## config.mk

```make
export PLATFORM = asap7
export DESIGN_NAME = sync_bus
export DESIGN_NICKNAME = d
export VERILOG_FILES = /design/src/rtl/sync_bus.sv
export SDC_FILE = /design/constraint.sdc
export NUM_CORES = 1
export LEC_CHECK = 0
export BUFFER_PORTS_ARGS = -buffer_cell BUFx3_ASAP7_75t_R
export CAP_MARGIN = 20
export CORE_AREA = 0.8 0.8 4.9 5.1
export CORNER = TC
export CTS_CLUSTER_SIZE = 25
export DETAILED_ROUTE_END_ITERATION = 6
export DIE_AREA = 0 0 5.7 5.9
export GPL_TIMING_DRIVEN = 0
export REMOVE_ABC_BUFFERS = 1
export SLEW_MARGIN = 10
export SYNTH_ARGS = -nofsm -noshare
export SYNTH_HDL_FRONTEND = slang
export SYNTH_SLANG_ARGS = --single-unit
```

## constraint.sdc

```tcl
# times in ps, capacitances in fF
create_clock -name clk_s -period 145 [get_ports clk_s]
set_clock_uncertainty 20 [all_clocks]
set_input_delay 14.5 -clock clk_s [delete_from_list [all_inputs] [get_ports clk_s]]
set_output_delay 14.5 -clock clk_s [all_outputs]
set_load 0.5 [all_outputs]
```

## src/rtl/sync_bus.sv

```systemverilog
// sync_bus: multi-channel single-bit synchroniser with an optional stability
// filter and a registered per-channel edge-event pulse, all in the receiving clock domain.
module sync_bus #(
  parameter int                 WIDTH     = 2,
  parameter int                 STAGES    = 2,
  parameter int                 FILTER    = 0,
  parameter logic [2*WIDTH-1:0] MODE      = {WIDTH{2'b01}},
  parameter logic [WIDTH-1:0]   RESET_VAL = {WIDTH{1'b0}}
) (
  input  logic             clk_s,
  input  logic             reset_s,
  input  logic [WIDTH-1:0] async_i,
  output logic [WIDTH-1:0] lvl_o,
  output logic [WIDTH-1:0] evt_o,
  output logic [WIDTH-1:0] busy_o
);

  localparam int              CW       = (FILTER < 1) ? 1 : $clog2(FILTER + 1);
  localparam logic [CW-1:0]   FILT_MAX = CW'(FILTER);

  if (WIDTH < 1 || WIDTH > 32) begin : g_bad_width
    $error("sync_bus: WIDTH must be within 1..32");
  end
  if (STAGES < 2 || STAGES > 4) begin : g_bad_stages
    $error("sync_bus: STAGES must be within 2..4");
  end
  if (FILTER < 0 || FILTER > 255) begin : g_bad_filter
    $error("sync_bus: FILTER must be within 0..255");
  end

  // Event qualifier: does accepting new level new_lvl fire a pulse in this mode?
  function automatic logic edge_hit(input logic [1:0] mode, input logic new_lvl);
    case (mode)
      2'b01:   edge_hit = new_lvl;
      2'b10:   edge_hit = ~new_lvl;
      2'b11:   edge_hit = 1'b1;
      default: edge_hit = 1'b0;
    endcase
  endfunction

  logic [WIDTH-1:0] chain_q [STAGES];
  logic [WIDTH-1:0] chain_d [STAGES];
  logic [CW-1:0]    cnt_q   [WIDTH];
  logic [CW-1:0]    cnt_d   [WIDTH];
  logic [WIDTH-1:0] lvl_q, lvl_d;
  logic [WIDTH-1:0] evt_q, evt_d;
  logic [WIDTH-1:0] sync_s;

  always_comb begin
    chain_d[0] = async_i;
    for (int k = 1; k < STAGES; k++) begin
      chain_d[k] = chain_q[k-1];
    end
  end

  always_ff @(posedge clk_s or posedge reset_s) begin
    if (reset_s) begin
      for (int k = 0; k < STAGES; k++) begin
        chain_q[k] <= RESET_VAL;
      end
    end else begin
      for (int k = 0; k < STAGES; k++) begin
        chain_q[k] <= chain_d[k];
      end
    end
  end

  assign sync_s = chain_q[STAGES-1];

  // A differing value is accepted only after it has been seen FILTER+1 cycles in a row.
  always_comb begin
    for (int i = 0; i < WIDTH; i++) begin
      lvl_d[i] = lvl_q[i];
      evt_d[i] = 1'b0;
      cnt_d[i] = {CW{1'b0}};
      if (sync_s[i] != lvl_q[i]) begin
        if (cnt_q[i] == FILT_MAX) begin
          lvl_d[i] = sync_s[i];
          evt_d[i] = edge_hit(MODE[2*i +: 2], sync_s[i]);
        end else begin
          cnt_d[i] = cnt_q[i] + CW'(1);
        end
      end else begin
        cnt_d[i] = {CW{1'b0}};
      end
    end
  end

  always_ff @(posedge clk_s or posedge reset_s) begin
    if (reset_s) begin
      lvl_q <= RESET_VAL;
      evt_q <= {WIDTH{1'b0}};
      for (int i = 0; i < WIDTH; i++) begin
        cnt_q[i] <= {CW{1'b0}};
      end
    end else begin
      lvl_q <= lvl_d;
      evt_q <= evt_d;
      for (int i = 0; i < WIDTH; i++) begin
        cnt_q[i] <= cnt_d[i];
      end
    end
  end

  assign lvl_o  = lvl_q;
  assign evt_o  = evt_q;
  assign busy_o = sync_s ^ lvl_q;

endmodule

```

## asap7_excerpts/config.mk

```make
# From asap7/config.mk (excerpt)
# The design's config.mk overrides what is set with ?=.
export DONT_USE_CELLS          = *x1p*_ASAP7* *xp*_ASAP7*
export DONT_USE_CELLS          += SDF* ICG*
export IO_PLACER_H             ?= M4
export IO_PLACER_V             ?= M5
export PLACE_DENSITY ?= 0.60
export MIN_ROUTING_LAYER       ?= M2
export MIN_CLK_ROUTING_LAYER   ?= M4
export MAX_ROUTING_LAYER       ?= M7
```

## asap7_excerpts/tech.lef

```lef
# From asap7/lef/asap7_tech_1x_201209.lef (excerpt)
LAYER M2
  TYPE ROUTING ;
  DIRECTION HORIZONTAL ;
  WIDTH 0.018 ;
  PITCH 0.045 0.036 ;
END M2
LAYER M3
  TYPE ROUTING ;
  DIRECTION VERTICAL ;
  PITCH 0.036 ;
  WIDTH 0.018 ;
END M3
LAYER M4
  TYPE ROUTING ;
  DIRECTION HORIZONTAL ;
  PITCH 0.048 ;
  WIDTH 0.024 ;
END M4
LAYER M5
  TYPE ROUTING ;
  DIRECTION VERTICAL ;
  PITCH 0.048 ;
  WIDTH 0.024 ;
END M5
LAYER M6
  TYPE ROUTING ;
  DIRECTION HORIZONTAL ;
  PITCH 0.064 ;
  WIDTH 0.032 ;
END M6
LAYER M7
  TYPE ROUTING ;
  DIRECTION VERTICAL ;
  PITCH 0.064 ;
  WIDTH 0.032 ;
  TYPE ROUTING ;
  DIRECTION VERTICAL ;
END M7
# From asap7/lef/asap7sc7p5t_28_R_1x_220121a.lef (excerpt)
SITE asap7sc7p5t
  CLASS CORE ;
  SIZE 0.054 BY 0.270 ;
END asap7sc7p5t
```

## asap7_excerpts/setRC.tcl

```tcl
# From asap7/setRC.tcl (excerpt)
# Resistance in kohm and capacitance in fF, per um of wire. Final timing uses extracted values instead.
set_layer_rc -layer M2 -resistance 4.62311E-02 -capacitance 1.84542E-01
set_layer_rc -layer M3 -resistance 3.63251E-02 -capacitance 1.53955E-01
set_layer_rc -layer M4 -resistance 2.03083E-02 -capacitance 1.89434E-01
set_layer_rc -layer M5 -resistance 1.93005E-02 -capacitance 1.71593E-01
set_layer_rc -layer M6 -resistance 1.18619E-02 -capacitance 1.76146E-01
set_layer_rc -layer M7 -resistance 1.25311E-02 -capacitance 1.47030E-01
set_wire_rc -signal -resistance 3.23151E-02 -capacitance 1.73323E-01
set_wire_rc -clock -resistance 5.13971E-02 -capacitance 1.44549E-01
```

## asap7_excerpts/cells.lib

```liberty
/* Excerpt of the cell library that the flow read, with its values unchanged. It holds, for a
   selection of cell families, the type with the most instances after synthesis. It also covers part
   of the worst setup path after layout. Some of that path's arcs have their delay table, with only
   the index points near the path's slews and loads. Where several tables fit an arc's edges, the
   slowest sets its delay; tables that set no delay on this path are left out. Units and nominal
   conditions, the same in each file, are given once. Other cells, attributes and tables are
   omitted. */
/* asap7/lib/NLDM/asap7sc7p5t_INVBUF_RVT_TT_nldm_220122.lib.gz */
library (asap7sc7p5t_INVBUF_RVT_TT_nldm_211120) {
  delay_model : table_lookup;
  capacitive_load_unit (1,ff);
  leakage_power_unit : "1pW";
  time_unit : "1ps";
  voltage_unit : "1V";
  nom_temperature : 25;
  nom_voltage : 0.7;
  operating_conditions (PVT_0P7V_25C) {
    process : 1;
    temperature : 25;
    voltage : 0.7;
  }
  lu_table_template (delay_template_7x7_x1) {
    variable_1 : input_net_transition;
    variable_2 : total_output_net_capacitance;
  }
  cell (BUFx3_ASAP7_75t_R) {
    area : 0.08748;
    pin (Y) {
      direction : output;
      function : "A";
      timing () {
        related_pin : "A";
        timing_sense : positive_unate;
        timing_type : combinational;
        cell_fall (delay_template_7x7_x1) {
          index_1 ("5, 10, 20");
          index_2 ("1.44, 2.88, 5.76");
          values ( \
            "16.6395, 18.8667, 22.6254", \
            "18.3329, 20.5664, 24.3236", \
            "22.0225, 24.2364, 27.9728" \
          );
        }
      }
    }
    pin (A) {
      direction : input;
      capacitance : 0.62959;
    }
  }
  cell (INVx1_ASAP7_75t_R) {
    area : 0.04374;
    leakage_power () {
      value : 51.1588;
    }
    pin (Y) {
      direction : output;
      function : "!A";
    }
    pin (A) {
      direction : input;
      capacitance : 0.619928;
    }
  }
}
/* asap7/lib/NLDM/asap7sc7p5t_SEQ_RVT_TT_nldm_220123.lib */
library (asap7sc7p5t_SEQ_RVT_TT_nldm_220123) {
  lu_table_template (delay_template_7x7) {
    variable_1 : input_net_transition;
    variable_2 : total_output_net_capacitance;
  }
  cell (DFFASRHQNx1_ASAP7_75t_R) {
    area : 0.37908;
    leakage_power () {
      value : 288.555;
    }
    pin (QN) {
      direction : output;
      function : "IQN";
      timing () {
        related_pin : "CLK";
        timing_sense : non_unate;
        timing_type : rising_edge;
        cell_fall (delay_template_7x7) {
          index_1 ("10, 20");
          index_2 ("2.88, 5.76");
          values ( \
            "68.9454, 82.3745", \
            "72.3062, 85.7377" \
          );
        }
      }
    }
    pin (CLK) {
      direction : input;
      capacitance : 0.462899;
    }
    pin (D) {
      direction : input;
      capacitance : 0.561679;
    }
    pin (RESETN) {
      direction : input;
      capacitance : 0.73979;
    }
    pin (SETN) {
      direction : input;
      capacitance : 1.07945;
    }
    ff (IQN,IQNN) {
      clear : "!SETN";
      clocked_on : "CLK";
      next_state : "!D";
      preset : "!RESETN";
    }
  }
}
/* asap7/lib/NLDM/asap7sc7p5t_SIMPLE_RVT_TT_nldm_211120.lib.gz */
library (asap7sc7p5t_SIMPLE_RVT_TT_nldm_211120) {
  lu_table_template (delay_template_7x7_x1) {
    variable_1 : input_net_transition;
    variable_2 : total_output_net_capacitance;
  }
  cell (AND2x4_ASAP7_75t_R) {
    area : 0.1458;
    leakage_power () {
      value : 299.573;
    }
    pin (Y) {
      direction : output;
      function : "(A * B)";
    }
    pin (A) {
      direction : input;
      capacitance : 1.02282;
    }
    pin (B) {
      direction : input;
      capacitance : 0.986417;
    }
  }
  cell (TIEHIx1_ASAP7_75t_R) {
    area : 0.04374;
    leakage_power () {
      value : 0.876833;
    }
    pin (H) {
      direction : output;
      function : "1";
    }
  }
  cell (XOR2x1_ASAP7_75t_R) {
    area : 0.17496;
    leakage_power () {
      value : 232.071;
    }
    pin (Y) {
      direction : output;
      function : "(A * !B) + (!A * B)";
      timing () {
        related_pin : "A";
        timing_sense : positive_unate;
        timing_type : combinational;
        when : "!B";
        cell_fall (delay_template_7x7_x1) {
          index_1 ("20, 40, 80");
          index_2 ("0.72, 1.44, 2.88");
          values ( \
            "26.6104, 28.6239, 31.9587", \
            "31.2756, 33.2903, 36.6917", \
            "38.1039, 40.2698, 43.8331" \
          );
        }
      }
    }
    pin (A) {
      direction : input;
      capacitance : 1.519;
    }
    pin (B) {
      direction : input;
      capacitance : 1.52258;
    }
  }
}
```

Use of the excerpt's cells after synthesis
{"cell": "DFFASRHQNx1", "n": 8, "total_area_um2": 3.033}
{"cell": "INVx1", "n": 7, "total_area_um2": 0.306}
{"cell": "XOR2x1", "n": 2, "total_area_um2": 0.350}
{"cell": "AND2x4", "n": 2, "total_area_um2": 0.292}
{"cell": "TIEHIx1", "n": 1, "total_area_um2": 0.044}
{"cell": "other types (1)", "n": 2, "total_area_um2": 0.175}
{"cell": "all cells", "n": 22, "total_area_um2": 4.199}

Cell delays on the worst setup path of the routed design
Loads are pin plus wire capacitance. Wire resistance can move a delay away from a plain table lookup.
{"block": "layout_path_start", "path_type": "register -> output", "launch_clk_at_ps": 37.0}
{"cell": "DFFASRHQNx1", "pins": "CLK to QN", "edges": "rise to fall", "input_wire_delay_ps": 0.0, "in_slew_ps": 15.4, "load_cap_fF": 3.09, "cell_delay_ps": 71.6, "out_arrival_ps": 108.6}
{"cell": "XOR2x1", "pins": "A to Y", "edges": "fall to fall", "input_wire_delay_ps": 0.4, "in_slew_ps": 40.0, "load_cap_fF": 0.73, "cell_delay_ps": 31.3, "out_arrival_ps": 140.3}
{"cell": "BUFx3", "pins": "A to Y", "edges": "fall to fall", "input_wire_delay_ps": 0.1, "in_slew_ps": 16.2, "load_cap_fF": 0.61, "cell_delay_ps": 19.3, "out_arrival_ps": 159.7}
{"block": "layout_capture", "t_arrival_ps": 159.7, "required_ps": 110.5, "path_slack_ps": -49.2}

==> results.sh <==
export IMPL_outcome="finished with violations"
export IMPL_violations="negative setup slack"
export IMPL_coreArea_um2=16.4
export IMPL_ys_ff_latch=8
export IMPL_relSlewSlack=0.797
export IMPL_synth_top_area_share=0.722
export IMPL_seq_area_frac_synth=0.722
export IMPL_avgSynthCellArea_um2=0.191
export IMPL_diodes=0
export IMPL_crit_path_end_kind="primary output"
export IMPL_synthSimpleGateAreaFrac=0.0694
export IMPL_post_route_cell_area_um2=7.48
export IMPL_wl_um=62
export IMPL_synth_cell_types=6
export IMPL_htreeDepth=1
export IMPL_layout_setup_ws_ps=-49.2
export IMPL_p_leak_nw=4.76
export IMPL_first_global_vias=301
export IMPL_criticalPathCategory="reg2out"
export IMPL_hold_viol_final=0
export IMPL_maxCapViolCount=0
export IMPL_postRouteAntennaNets=0
export IMPL_start_util=0.256
export IMPL_r2r_worst_path_cells=3
export IMPL_syn_area_um2=4.20
export IMPL_p_per_area_nw_per_um2=16200
export IMPL_synthCells=22
export IMPL_drtPass1Iterations=2
export IMPL_hold_class="in2async"
export IMPL_fin_crit_sh=1.34
export IMPL_arrival_ps=160
export IMPL_path_clk_slew_ps=15
export IMPL_drc=0
export IMPL_ir_worst_vdd_mv=2.73
export IMPL_numPortBuffers=9
export IMPL_rsz0062_at_grt="yes"
export IMPL_path_cells="XOR2x1 > BUFx3"
export IMPL_fmax_ghz=5.15
export IMPL_dieWidth_um=5.70
export IMPL_nFillCells=90
export IMPL_ys_warn_count=1
export IMPL_place_gp_congestion=0.458
export IMPL_wl_per_cell_um=0.738
export IMPL_drv_slew=0
export IMPL_post_route_min_period_ps=194
export IMPL_path_max_fanout=3
export IMPL_die_h_um=5.90
export IMPL_cp_slowest_stage_delay_ps=72
export IMPL_place_inst=68
export IMPL_dieArea_um2=33.6
export IMPL_synth_xor_xnor_area_share=0.0833
export IMPL_final_util=0.456
export IMPL_overflow=0
export IMPL_multi_input_area_um2=0.642
export IMPL_final_cells=84
export IMPL_grt_first_pass_wirelength_um=112
export IMPL_synthToLayoutAreaGrowth_pct=78.1
export IMPL_grt_usage=0.0288
export IMPL_place_ws_ps=-14.9
export IMPL_synth_top_cell_by_area="DFFASRHQNx1"
export IMPL_insertion_delay_ps=37
export IMPL_first_iter_violations=1
export IMPL_synthAdderAreaFrac=0
export IMPL_num_rows=15
export IMPL_hpwlAfterDp_um=39
export IMPL_clk_path_buf_depth=2
export IMPL_cp_required_ps=111
export IMPL_clock_root_buffer="BUFx2"
export IMPL_clock_sinks=8
export IMPL_cts_buffers=3
export IMPL_synth_comb_area_leader="buffers and inverters"
export IMPL_worst_pin_slew_ps=64.9
export IMPL_finalNetCount=60
export IMPL_ff_latch_area_um2=3.03
export IMPL_setup_viol=8
export IMPL_grt_max_degree=9
export IMPL_startpoint_type="flip-flop"
export IMPL_cp_slowest_cell="DFFASRHQNx1"
export IMPL_route_vias_total=269
export IMPL_synth_compound_area_frac=0
export IMPL_design_portCount=10
export IMPL_synth_area_leaders="DFFASRHQNx1 (72%), XOR2x1 (8.3%), INVx1 (7.3%)"
export IMPL_cts_tree="done"
export IMPL_dpl_cell_area_um2=6.17
export IMPL_routed_via_density=3.20
export IMPL_p_total_mw=0.121
export IMPL_drive_above_1_share=0.556
[where the power goes]
group | internal (mW) | switching [mW]
Clock | 0.0212 | 0.0215
Combinational | 0.0145 | 0.00840
Sequential | 0.0532 | 0.00218
[final cells by class]
| class | instances | area share |
|---|---|---|
| flip-flops and latches | 8 | 0.405 |
| inverters | 9 | 0.0663 |
| well taps | 30 | 0.117 |
| multi-input cells | 4 | 0.0858 |
| repair buffers | 22 | 0.250 |
| clock buffers | 3 | 0.0292 |
| tie cells | 8 | 0.0468 |
[worst max-delay path, delay by kind of cell, from the launching register on]
kind                      cells  cell delay [ps]
DFF                           1               72
xor gates and xnor gates      1               31
buffers and inverters         1               19
[timing repair]
action	CTS	global route
endpoints found under the hold margin	10	0
endpoints found under the setup margin	6	8
gates resized for setup	1	1
pin swaps	1	1
setup buffers	3	2
hold buffers	8	0
[synth_stat cells]
library cell / count
INVx4: 2
XOR2x1: 2
DFFASRHQNx1: 8
AND2x4: 2
TIEHIx1: 1
INVx1: 7
[sequential cells by signal (all words and copies together) (netlist names)]
name,flops
sync_s,2
evt_o,2
lvl_o,2
chain_d,2
[metal layers]
metal,wire (µm),GRT usage
M7,0,0
M5,3,0.0289
M2,21,0.0451
M4,6,0.0172
M3,30,0.0533
M6,0,0
[logic make-up after synthesis]
group                     after synthesis
and+or+nand+nor                         2
DFF                                     8
other                                   1
xor gates and xnor gates                2
buffers and inverters                   9
[path summary, 6_finish.rpt]
check / start / slack, ps / to
worst max-delay path: lvl_o[1] / -49 / busy_o[1]
worst max register to register: lvl_o[0] / -15 / evt_o[0]
min in group clk_s: async_i[0] / 8 / chain_d[0]
worst min register to register: chain_d[1] / 27 / sync_s[1]
max in group asynchronous: reset_s / 86 / evt_o[0]
worst min-delay path: reset_s / 1 / sync_s[1]
[layout by cell type, fill, tap and decap left out]
master	count
BUFx3	13
BUFx2	11
DFFASRHQNx1	8
TIEHIx1	8
INVx1	6
XOR2x1	2
INVx4	2
AND2x4	2
INVx2	1
BUFx6f	1
[metrics by stage]
stage / TNS [ps] / hold slack (ps)
floorplan: 0 / -15.9
finish: -214 / 1.05
CTS: -219 / 0.192
detailed placement: -29.7 / -1.42
global placement: -29.2 / -1.46
global route: -260 / 2.39
Power figures use the tool's default switching activity.
